### src/rtl/reorder_buffer.sv
// In-order retirement queue: dispatch allocates at the tail, CDB broadcasts mark
// entries complete, the completed head retires, and mispredicts squash younger entries.
module reorder_buffer #(
    parameter int ROB_SIZE = 32,
    parameter int PR_W     = 6,
    parameter int AR_W     = 5,
    parameter int IDX_W    = $clog2(ROB_SIZE)
) (
    input  logic             clock,
    input  logic             reset,
    input  logic             dispatch_en,
    input  logic [PR_W-1:0]  dispatch_T_new,
    input  logic [PR_W-1:0]  dispatch_T_old,
    input  logic [AR_W-1:0]  dispatch_arch_reg,
    input  logic             cdb_valid,
    input  logic [PR_W-1:0]  cdb_tag,
    input  logic             branch_incorrect,
    input  logic [IDX_W-1:0] branch_rob_idx,
    output logic [IDX_W-1:0] dispatch_idx,
    output logic [IDX_W:0]   num_entries,
    output logic             full,
    output logic             empty,
    output logic             retire_en,
    output logic [PR_W-1:0]  retire_T_old,
    output logic [PR_W-1:0]  retire_T_new,
    output logic [AR_W-1:0]  retire_arch_reg
);

    logic [IDX_W:0]      head_q, head_d, tail_q, tail_d;
    logic [ROB_SIZE-1:0] valid_q, valid_d, complete_q, complete_d;
    logic [ROB_SIZE-1:0] younger, cdb_hit;
    logic [PR_W-1:0]     t_new_q [ROB_SIZE];
    logic [PR_W-1:0]     t_old_q [ROB_SIZE];
    logic [AR_W-1:0]     arch_q  [ROB_SIZE];
    logic [IDX_W-1:0]    head_idx, tail_idx, branch_off;
    logic                dispatch_fire;

    assign head_idx     = head_q[IDX_W-1:0];
    assign tail_idx     = tail_q[IDX_W-1:0];
    assign num_entries  = tail_q - head_q;
    assign full         = (num_entries == (IDX_W+1)'(ROB_SIZE));
    assign empty        = (num_entries == '0);
    assign dispatch_idx = tail_idx;

    assign retire_en       = !empty && complete_q[head_idx];
    assign retire_T_old    = retire_en ? t_old_q[head_idx] : '0;
    assign retire_T_new    = retire_en ? t_new_q[head_idx] : '0;
    assign retire_arch_reg = retire_en ? arch_q[head_idx]  : '0;

    // Handshake: dispatch_en is a valid with an implicit ready of !full; a beat is
    // accepted only when both hold and no mispredict recovery happens in that cycle.
    assign dispatch_fire = dispatch_en && !full && !branch_incorrect;
    assign branch_off    = branch_rob_idx - head_idx;

    // Age of slot i is its distance from head; anything older-than-branch survives.
    for (genvar i = 0; i < ROB_SIZE; i++) begin : g_slot
        assign younger[i] = branch_incorrect && ((IDX_W'(i) - head_idx) > branch_off);
        assign cdb_hit[i] = cdb_valid && valid_q[i] && (t_new_q[i] == cdb_tag);
    end

    always_comb begin
        head_d     = head_q;
        tail_d     = tail_q;
        valid_d    = valid_q & ~younger;
        complete_d = (complete_q | cdb_hit) & ~younger;
        if (retire_en) begin
            head_d               = head_q + (IDX_W+1)'(1);
            valid_d[head_idx]    = 1'b0;
            complete_d[head_idx] = 1'b0;
        end
        if (branch_incorrect) begin
            tail_d = head_q + (IDX_W+1)'(branch_off) + (IDX_W+1)'(1);
        end else if (dispatch_fire) begin
            tail_d               = tail_q + (IDX_W+1)'(1);
            valid_d[tail_idx]    = 1'b1;
            complete_d[tail_idx] = 1'b0;
        end
    end

    always_ff @(posedge clock) begin
        if (reset) begin
            head_q     <= '0;
            tail_q     <= '0;
            valid_q    <= '0;
            complete_q <= '0;
        end else begin
            head_q     <= head_d;
            tail_q     <= tail_d;
            valid_q    <= valid_d;
            complete_q <= complete_d;
        end
    end

    // Payload carries no reset: outputs are gated by retire_en, which needs complete.
    always_ff @(posedge clock) begin
        if (!reset && dispatch_fire) begin
            t_new_q[tail_idx] <= dispatch_T_new;
            t_old_q[tail_idx] <= dispatch_T_old;
            arch_q[tail_idx]  <= dispatch_arch_reg;
        end
    end

endmodule
### config.mk
export PLATFORM = asap7
export DESIGN_NAME = reorder_buffer
export DESIGN_NICKNAME = d
export VERILOG_FILES = /design/src/rtl/reorder_buffer.sv
export SDC_FILE = /design/constraint.sdc
export NUM_CORES = 1
export LEC_CHECK = 0
export BUFFER_PORTS_ARGS = -buffer_cell BUFx4_ASAP7_75t_R
export CAP_MARGIN = 40
export CORE_MARGIN = 3
export CORE_UTILIZATION = 25
export CORNER = TC
export CTS_CLUSTER_SIZE = 20
export DETAILED_ROUTE_END_ITERATION = 8
export PLACE_DENSITY_LB_ADDON = 0.05
export SLEW_MARGIN = 20
export SYNTH_ARGS = -nofsm -noshare
export SYNTH_HDL_FRONTEND = slang
export SYNTH_SLANG_ARGS = --single-unit
### constraint.sdc
# times in ps, capacitances in fF
create_clock -name clock -period 530 [get_ports clock]
set_input_delay 26.5 -clock clock [delete_from_list [all_inputs] [get_ports clock]]
set_output_delay 26.5 -clock clock [all_outputs]
set_load 1 [all_outputs]
==> results of run 1 <==
-- final cells by class --
class,count,area (µm²)
multi-input cells,2772,302.3
well taps,418,12.19
repair buffers,460,59.25
clock inverters,5,0.7144
clock buffers,71,22.38
inverters,321,14.39
fillers,9358,1449
flip-flops and latches,625,182.4
-- routing by layer --
layer  global-route usage [%]  vias to the layer above  part of all wire, %
M1                          -                    14309                    -
M2                      20.36                    23277                   46
M3                      16.87                     1219                   48
M4                      1.071                      133                  3.7
M5                      1.077                        0                  1.6
M6                          0                        0                    0
M7                          0                        -                    0
-- worst min-delay path by stage --
stage                                     from            end  slack, ps
final                     dispatch_arch_reg[3]  arch_q[30][3]         13
after global routing      dispatch_arch_reg[3]  arch_q[30][3]          3
after CTS                 dispatch_arch_reg[3]  arch_q[30][3]        0.4
after detailed placement           valid_q[21]    valid_q[21]         52
after global placement             valid_q[19]    valid_q[19]         52
after floorplan           dispatch_arch_reg[0]  arch_q[31][0]         45
-- flip-flops by register name, summed over array words and instances, names as in the netlist, named ones only --
register    flops
head_q          6
tail_q          6
t_new_q       192
t_old_q       192
valid_q        32
arch_q        160
complete_q     32
-- worst min-delay path, delay by kind of cell --
family                 cells  cell delay, ps
buffers and inverters      2              50
AO/OA/AOI/OAI              1              35
-- cell families (layout without fill, tap and decap cells) --
kind of cell / count (synthesis) / in the layout / share of synthesized area [%]
buffers and inverters: 726 / 857 / 8.797
AND/OR/NAND/NOR: 1296 / 1298 / 22.72
adder cells (fa/ha/maj): 17 / 17 / 0.5045
flip-flops: 625 / 625 / 35.43
XOR/XNOR: 223 / 223 / 6.961
AO/OA/AOI/OAI: 1234 / 1234 / 25.59
-- synth_stat cells (3+ instances only) --
| cell type | number | area share (%) |
|---|---|---|
| AND2x2 | 72 | 1.2 |
| AND2x4 | 4 | 0.11 |
| AND3x1 | 259 | 4.4 |
| AND4x1 | 33 | 0.65 |
| AND5x1 | 3 | 0.068 |
| AO21x1 | 491 | 8.3 |
| AO221x1 | 18 | 0.51 |
| AO222x2 | 3 | 0.10 |
| AO22x1 | 8 | 0.20 |
| AO31x2 | 9 | 0.41 |
| AO32x1 | 33 | 0.75 |
| AOI211x1 | 16 | 0.54 |
| AOI21x1 | 16 | 0.36 |
| AOI221x1 | 12 | 0.48 |
| AOI22x1 | 16 | 0.45 |
| BUFx2 | 356 | 5.0 |
| BUFx3 | 36 | 0.61 |
| BUFx4f | 3 | 0.068 |
| BUFx6f | 8 | 0.23 |
| DFFHQNx1 | 625 | 35 |
| FAx1 | 5 | 0.20 |
| INVx1 | 317 | 2.7 |
| INVx2 | 3 | 0.034 |
| MAJx2 | 12 | 0.31 |
| NAND2x1 | 455 | 7.7 |
| NAND2x2 | 3 | 0.085 |
| NAND3x1 | 5 | 0.16 |
| NOR2x1 | 207 | 3.5 |
| NOR3x1 | 7 | 0.22 |
| OA211x2 | 295 | 6.7 |
| OA21x2 | 250 | 5.0 |
| OA31x2 | 5 | 0.21 |
| OAI21x1 | 44 | 1.0 |
| OAI22x1 | 10 | 0.28 |
| OR2x2 | 15 | 0.26 |
| OR3x1 | 159 | 2.7 |
| OR4x1 | 33 | 0.65 |
| OR5x1 | 38 | 0.86 |
| XNOR2x1 | 3 | 0.10 |
| XNOR2x2 | 204 | 6.4 |
| XOR2x2 | 16 | 0.50 |
-- through the flow --
stage                     hold slack [ps]  setup WS [ps]  cell area [µm²]
final                               12.53         -57.75            593.5
after floorplan                     45.02         -18.11            527.4
after detailed placement            51.51         -11.37            539.1
after CTS                          0.4375         -73.31            580.2
after global routing                3.208         -75.00            593.5
after global placement              51.53         -12.76            538.7
-- where the power goes --
part	internal (W)	leakage, nW	total (W)	switching [W]
clock network	0.000932	36.1	0.00150	0.000569
logic	0.000462	484	0.000776	0.000314
registers	0.00164	137	0.00178	0.000143
-- repair_timing --
item,in CTS,in global routing
setup buffers,21,28
endpoints found under the hold margin,174,0
hold buffers,30,0
pin swaps,32,23
setup endpoints to repair,278,550
gates cloned,28,25
resized for setup,219,170
==> results.py, run 1 <==
metrics = {
    "routing": {
        "route.m3.wl_um": 9328,
        "drt_iter0_markers": 800,
        "wire_per_inst_um": 4.118,
        "wl_m2_um": 8891,
        "drcViolationCount": 0,
        "wl_m4_um": 704,
        "drt_first_pass_iters": 4,
        "vias": 38938,
        "ant_nets": 0,
        "via_per_inst": 8.334,
        "routed_wirelength_um": 19240,
    },
    "power_and_ir_drop": {
        "total_power_w": 0.004059,
        "cellLeakagePower_nw": 657.5,
        "peakVddDrop_mv": 2.700,
        "power-per-cell-area_mw_per_mm2": 6839,
    },
    "global_routing": {
        "grt_use_total_pct": 8.191,
        "grt-ovfl-total": 0,
        "grt_pass1_wl_um": 25440,
        "grt_max_degree": 82,
        "grt_pass1_vias": 32924,
    },
    "timing": {
        "slew_headroom_pct": 22.36,
        "fin_ws_ps": -57.75,
        "hold_viol": 0,
        "worst_pin_slew_ps": 248.4,
        "drv_slew": 0,
        "clock_skew_ps": 10.38,
        "rsz0062_at_grt": "yes",
        "period_share_pct": 110.9,
        "finalCriticalPeriod_ps": 587.8,
        "fmax_mhz": 1701,
        "setup_viol": 319,
        "setup_tns_ps": -3446,
    },
    "floorplanning": {
        "dieArea_mm2": 0.002638,
        "start_util_pct": 25.18,
        "die_h_um": 51.36,
        "core_mm2": 0.002043,
        "die_w_um": 51.36,
        "rows": 167,
        "pin_count": 64,
    },
    "clock_tree": {
        "clk_path_buf_depth": 3,
        "htreeDepth": 2,
        "clk_latency_ps": 92,
        "cts_made_buffers": 42,
        "clock_sinks": 625,
        "cts_tree": "built",
        "clkTransAtPathRegs_ps": 15,
        "root_buffer": "BUFx16f",
    },
    "logic_synthesis": {
        "yosys_warnings": 1,
        "syn-num-nets": 4159,
        "synthCells": 4121,
        "async_flop_share_pct": 0,
        "synth.distinct_cells": 50,
        "synth_ff_type": "DFFHQNx1",
        "ys_seq_elements": 625,
        "synth.cell_area_um2": 514.4,
        "syn_avg_cell_area_um2": 0.1248,
        "synth_seq_area_share_pct": 35.43,
    },
    "setup_path": {
        "cp_top_family": "simple AND/OR/NAND/NOR gates",
        "path_class": "reg -> out",
        "rr_startpoint": "head_q[0]",
        "worst-r2r-setup-slack_ps": -23,
        "endpoint_kind": "output port",
        "cp_slowest_cell": "DFFHQNx1",
        "rr_worst_depth": 17,
        "startpoint": "head_q[0]",
        "cp.depth": 14,
        "arrival_ps": 561,
        "critPathCapture": "retire_arch_reg[0]",
        "rr_endpoint": "t_old_q[10][1]",
        "required_ps": 503,
        "crit_path_max_incr_delay_ps": 59,
        "crit_fanout": 7,
        "critPathLaunchType": "register",
        "crit_buf_inv": 5,
        "crit_chain": "INVx2, AND2x4, FAx1, INVx1, MAJx2, MAJx2, FAx1, OR4x1, OR3x1, AND3x4, BUFx12f, BUFx12f, AND3x4, BUFx6f",
    },
    "layout": {
        "area_growth_pct": 15.38,
        "final_common_cell": "DFFHQNx1",
        "final_cell_mix": "DFFHQNx1 (621), AO21x1 (491), NAND2x1 (327)",
        "drive_gt1_share_pct": 39.89,
        "fin_nets": 4260,
        "fin_cells": 4672,
        "post-route-util_pct": 29.05,
        "antenna_cells": 0,
    },
    "placed_design": {
        "place_inst": 4469,
        "dpl.hpwl_um": 12490,
        "portBuffers": 63,
        "gp_congestion": 0.5591,
    },
    "worst_hold_path": {
        "worstHoldPathCells": 3,
        "min_path_type": "in -> reg",
    },
    "job": {
        "cap_violations": 0,
    },
    "run_status": {
        "violations": "setup timing",
        "status": "complete, but fails checks",
    },
}
Power figures use the tool's default switching activity.
==> run 2: changes to the inputs <==
- clock period: 530 -> 760 ps (I/O delays scaled with it)
==> results.py, run 2 (synthesis gave the netlist of run 1 again) <==
metrics = {
    "clock_tree": {
        "cts_tree": "built",
        "clock_sinks": 625,
        "cts_setup_buffers": 0,
        "clk_latency_ps": 92,
        "cts_made_buffers": 42,
        "clkTransAtPathRegs_ps": 17,
        "clk_path_buf_depth": 3,
        "cts_resized": 0,
        "htreeDepth": 2,
        "root_buffer": "BUFx16f",
    },
    "power_and_ir_drop": {
        "switching_share_pct": 25.00,
        "power.switching_w": 0.0006947,
        "comb_power_share_pct": 17.9,
        "cellLeakagePower_nw": 526.3,
        "peakVddDrop_mv": 2.709,
        "power-per-cell-area_mw_per_mm2": 5187,
        "p_clk_share_pct": 38.0,
        "internal_power_w": 0.002084,
        "pwr-share-seq_pct": 44.1,
    },
    "global_routing": {
        "grt-ovfl-total": 0,
        "grt_pass1_vias": 31657,
        "grt_pass1_wl_um": 24350,
        "grt_max_degree": 113,
        "grt_use_total_pct": 7.811,
    },
    "setup_path": {
        "crit_chain": "AND2x2, FAx1, INVx1, MAJx2, MAJx2, FAx1, XNOR2x2, XNOR2x2, INVx2, OR3x1, AND3x1, BUFx6f, AND3x1, BUFx4",
        "endpoint_kind": "output port",
        "cp_slowest_cell": "AND3x1",
        "crit_buf_inv": 4,
        "arrival_ps": 686,
        "required_ps": 722,
        "crit_fanout": 18,
        "crit_path_max_incr_delay_ps": 80,
        "cp_top_family": "simple AND/OR/NAND/NOR gates",
        "path_class": "reg -> out",
        "critPathLaunchType": "register",
    },
    "job": {
        "cap_violations": 0,
    },
    "routing": {
        "drt_iter0_markers": 704,
        "routed_wirelength_um": 18150,
        "via_per_inst": 8.534,
        "drt_first_pass_iters": 4,
        "vias": 37319,
        "drcViolationCount": 0,
        "wire_per_inst_um": 4.150,
        "ant_nets": 0,
    },
    "floorplanning": {
        "pin_count": 64,
        "start_util_pct": 25.18,
        "die_h_um": 51.36,
        "dieArea_mm2": 0.002638,
        "die_w_um": 51.36,
        "rows": 167,
        "core_mm2": 0.002043,
    },
    "placed_design": {
        "portBuffers": 63,
        "dpl.hpwl_um": 11820,
        "postPlaceCellArea_um2": 510.9,
        "gp_congestion": 0.5669,
    },
    "timing": {
        "worst_pin_slew_ps": 234.8,
        "fmax_mhz": 1382,
        "hold_viol": 0,
        "finalCriticalPeriod_ps": 723.7,
        "rsz0062_at_grt": "no",
        "drv_slew": 0,
        "setup_viol": 0,
        "period_share_pct": 95.22,
        "setup_tns_ps": 0,
        "clock_skew_ps": 10.48,
        "slew_headroom_pct": 26.63,
    },
    "layout": {
        "fin_nets": 3960,
        "area_growth_pct": 4.141,
        "final_cell_mix": "DFFHQNx1 (621), AO21x1 (491), NAND2x1 (455)",
        "top_regs": "t_new_q: 192 flops, t_old_q: 192 flops, arch_q: 160 flops",
        "antenna_cells": 0,
        "postLayoutCellArea_um2": 535.7,
        "drive_gt1_share_pct": 29.08,
        "final_common_cell": "DFFHQNx1",
    },
    "worst_hold_path": {
        "min_path_type": "in -> reg",
    },
    "run_status": {
        "status": "finished, final reports clean",
    },
}
-- run 2: worst register-to-register path, stage by stage, from the launching register on --
cell and delay [ps]:
DFFHQNx1 79, AND2x2 40, FAx1 34, INVx1 19, MAJx2 31, MAJx2 30
FAx1 66, OR4x1 53, OA31x2 38, AND3x1 55, BUFx6f 44, AND2x2 52
INVx1 64, AO21x1 38
-- run 2: per-layer routing --
layer / wire length (µm) / up-vias / track usage, %
M1: - / 13706 / -
M2: 8191 / 22289 / 19.04
M3: 8934 / 1182 / 16.32
M4: 687 / 142 / 1.051
M5: 333 / 0 / 1.107
M6: 0 / 0 / 0
M7: 0 / - / 0
-- run 2: area by class of cell --
cell class | count | area, µm²
fill | 9183 | 1507
multi-input combinational | 2770 | 286.9
sequential | 625 | 182.4
clock buffer | 68 | 22.39
timing repair buffer | 162 | 16.69
inverter | 321 | 14.17
tap | 418 | 12.19
clock inverter | 9 | 1.006
-- run 2: final timing paths --
path                      from            endpoint  slack (ps)  cells past startpoint
max                  tail_q[0]  retire_arch_reg[1]          36                     14
min          dispatch_T_old[1]      t_old_q[26][1]          21                      3
max reg2reg          tail_q[0]        arch_q[3][1]         100                     13
min reg2reg         valid_q[0]          valid_q[0]          51                      1
-- run 2: power by group through the flow --
stage / logic (W) / clock network, W / registers, W
3_5_place_dp: 0.000501 / 0 / 0.00126
4_1_cts: 0.000504 / 0.00107 / 0.00123
6_report: 0.000498 / 0.00106 / 0.00122
5_1_grt: 0.000524 / 0.00110 / 0.00123
2_1_floorplan: 0.000426 / 0 / 0.00125
3_3_place_gp: 0.000501 / 0 / 0.00126
-- run 2: through the flow --
stage               hold WS [ps]  total power (W)  std cells  worst slack, ps  util, %
floorplan                  48.99         0.001672       4121            174.5        -
global placement           50.88         0.001760       4281            113.7    25.01
detailed placement         51.29         0.001758       4281            109.6    25.01
CTS                       0.6307         0.002801       4372            17.58    26.20
global route               11.19         0.002855       4373            6.573    26.22
finish                     20.64         0.002779       4373            36.30    26.22
-- run 2: timing repair --
action / CTS / global route
endpoints found under the setup margin: 0 / 0
hold endpoints to repair: 83 / 0
hold buffers: 14 / 0
==> run 3: changes to the inputs <==
- ABC_AREA: unset -> 1
- GPL_TIMING_DRIVEN: unset -> 0
- SETUP_SLACK_MARGIN: unset -> 10.0
==> results.py, run 3 <==
metrics = {
    "setup_path": {
        "arrival_ps": 806,
        "endpoint_kind": "register",
        "critPathLaunchType": "register",
        "required_ps": 836,
        "crit_chain": "BUFx3, BUFx2, OA22x2, AOI22x1, FAx1, BUFx3, NOR2x1, AND3x2, NAND2x1, NOR2x2, AOI21x1, NAND3x2, BUFx6f, NOR2x2, NAND2x2, BUFx12f, NAND2x2, NAND2x2",
        "path_common_cell": "NAND2x2",
        "cp_slowest_cell": "DFFHQNx1",
        "cp_top_family": "simple AND/OR/NAND/NOR gates",
        "crit_fanout": 10,
        "path_class": "reg -> reg",
        "crit_path_max_incr_delay_ps": 81,
        "crit_buf_inv": 5,
    },
    "clock_tree": {
        "clkTransAtPathRegs_ps": 15,
        "htreeDepth": 2,
        "clk_latency_ps": 97,
        "root_buffer": "BUFx16f",
        "cts_tree": "built",
        "clk_path_buf_depth": 3,
        "cts_made_buffers": 43,
        "clock_sinks": 625,
    },
    "power_and_ir_drop": {
        "cellLeakagePower_nw": 644.7,
        "peakVddDrop_mv": 2.416,
        "power-per-cell-area_mw_per_mm2": 5771,
    },
    "global_routing": {
        "grt_pass1_vias": 38368,
        "grt_use_total_pct": 10.65,
        "grt-ovfl-total": 0,
        "grt_pass1_wl_um": 36450,
        "grt_max_degree": 20,
    },
    "logic_synthesis": {
        "synth.distinct_cells": 47,
        "synth_most_common_cell": "NAND2x1",
        "yosys-top-cells-count": "NAND2x1 (700), INVx1 (680), DFFHQNx1 (625)",
        "ys_seq_elements": 625,
        "synthCells": 5061,
        "synth_area_leaders": "DFFHQNx1 (29%), NAND3x1 (10%), NAND2x1 (9.8%)",
        "synth_ff_type": "DFFHQNx1",
        "yosys_warnings": 1,
        "synth_top_area_share_pct": 29.04,
        "async_flop_share_pct": 0,
        "syn_avg_cell_area_um2": 0.1240,
        "synth_seq_area_share_pct": 29.04,
        "synth.cell_area_um2": 627.7,
        "syn-num-nets": 5099,
        "netlist.top_cell.by_area": "DFFHQNx1",
    },
    "layout": {
        "drive_gt1_share_pct": 29.06,
        "fin_nets": 5264,
        "final_common_cell": "NAND2x1",
        "area_growth_pct": 8.109,
        "top_regs": "t_new_q: 192 flops, t_old_q: 192 flops, arch_q: 160 flops",
        "post-route-util_pct": 27.29,
        "antenna_cells": 0,
        "final_cell_mix": "NAND2x1 (700), INVx1 (679), DFFHQNx1 (625)",
        "fin_cells": 5815,
    },
    "routing": {
        "via_per_inst": 8.133,
        "drt_iter0_markers": 481,
        "drcViolationCount": 0,
        "routed_wirelength_um": 29120,
        "drt_first_pass_iters": 4,
        "wire_per_inst_um": 5.008,
        "ant_nets": 0,
        "vias": 47291,
    },
    "floorplanning": {
        "die_h_um": 56.11,
        "pin_count": 64,
        "die_w_um": 56.11,
        "rows": 184,
        "start_util_pct": 25.24,
        "core_mm2": 0.002487,
        "dieArea_mm2": 0.003148,
    },
    "run_status": {
        "status": "finished, final reports clean",
    },
    "timing": {
        "setup_viol": 0,
        "rsz0062_at_grt": "no",
        "clock_skew_ps": 11.66,
        "drv_slew": 0,
        "slew_headroom_pct": 45.72,
        "finalCriticalPeriod_ps": 729.3,
        "hold_viol": 0,
        "worst_pin_slew_ps": 173.7,
        "fmax_mhz": 1371,
        "finalHoldWorstSlack_ps": 18.35,
        "period_share_pct": 95.96,
        "fin_ws_ps": 30.67,
    },
    "worst_hold_path": {
        "min_path_type": "in -> reg",
    },
    "placed_design": {
        "dp_slack_ps": -102.8,
        "portBuffers": 36,
        "gp_congestion": 0.6194,
        "dpl.hpwl_um": 22530,
        "place_inst": 5651,
    },
    "job": {
        "cap_violations": 0,
    },
}
[run 3: cell families after synthesis]
group           synth area share, %
simple gates                  32.86
compound gates                23.43
buf+inv                       9.854
flops                         29.04
xor+xnor                      4.578
fa+ha+maj                    0.2462
[run 3: worst paths after layout]
| kind | from | end | slack [ps] | cells past startpoint |
|---|---|---|---|---|
| max | head_q[2] | t_new_q[10][3] | 31 | 18 |
| max reg2reg | head_q[2] | t_new_q[10][3] | 31 | 18 |
| min reg2reg | t_old_q[11][0] | t_old_q[11][0] | 61 | 3 |
| min | branch_incorrect | valid_q[5] | 18 | 6 |
[run 3: tightest hold or removal path: stages]
cell and delay, ps:
BUFx2 24, NAND2x1 13, AOI21x1 15, AOI21x1 11
NAND2x1 12, OAI21x1 9
[run 3: timing repair]
action / 4_1_cts / 5_1_grt
gates resized for setup: 10 / 7
endpoints found under the hold margin: 54 / 0
hold buffers: 45 / 0
endpoints found under the setup margin: 450 / 200
gates cloned: 0 / 0
setup buffers: 11 / 29
pin swaps: 7 / 10
[run 3: routing by layer]
metal  part of all wire, %  wire [µm]  vias up  track usage (%)
M6                   0.010          3        4                0
M2                      43      12660    28371            25.30
M1                       -          -    16543                -
M3                      48      14120     2158            22.05
M7                    0.10         29        -           0.1012
M5                     2.3        676        6            1.624
M4                     5.6       1633      209            2.196
[run 3: power by group]
group / leakage, nW / total (W) / internal [W] / switching (W)
combinational: 470 / 0.00152 / 0.000595 / 0.000924
clock: 36.7 / 0.00108 / 0.000661 / 0.000417
sequential: 138 / 0.00132 / 0.00124 / 0.0000826
total: 645 / 0.00392 / 0.00249 / 0.00142
[run 3: cell type report]
class                           instances  area (µm²)
Buffer                                383       31.99
Fill cell                           11552        1808
Inverter                              686       30.21
Clock inverter                          5      0.7436
Sequential cell                       625       182.3
Multi-Input combinational cell       3366       383.7
Timing Repair Buffer                  121       10.69
Tap cell                              554       16.15
Clock buffer                           75       22.83
[run 3: per-stage QoR]
stage / setup TNS [ps] / total power, W / cell area [µm²]
5_1_grt: 0 / 0.004023 / 678.6
4_1_cts: 0 / 0.003933 / 675.6
3_5_place_dp: -13962 / 0.002862 / 647.5
3_3_place_gp: -13749 / 0.002861 / 647.5
2_1_floorplan: 0 / 0.002503 / 627.7
6_report: 0 / 0.003916 / 678.6
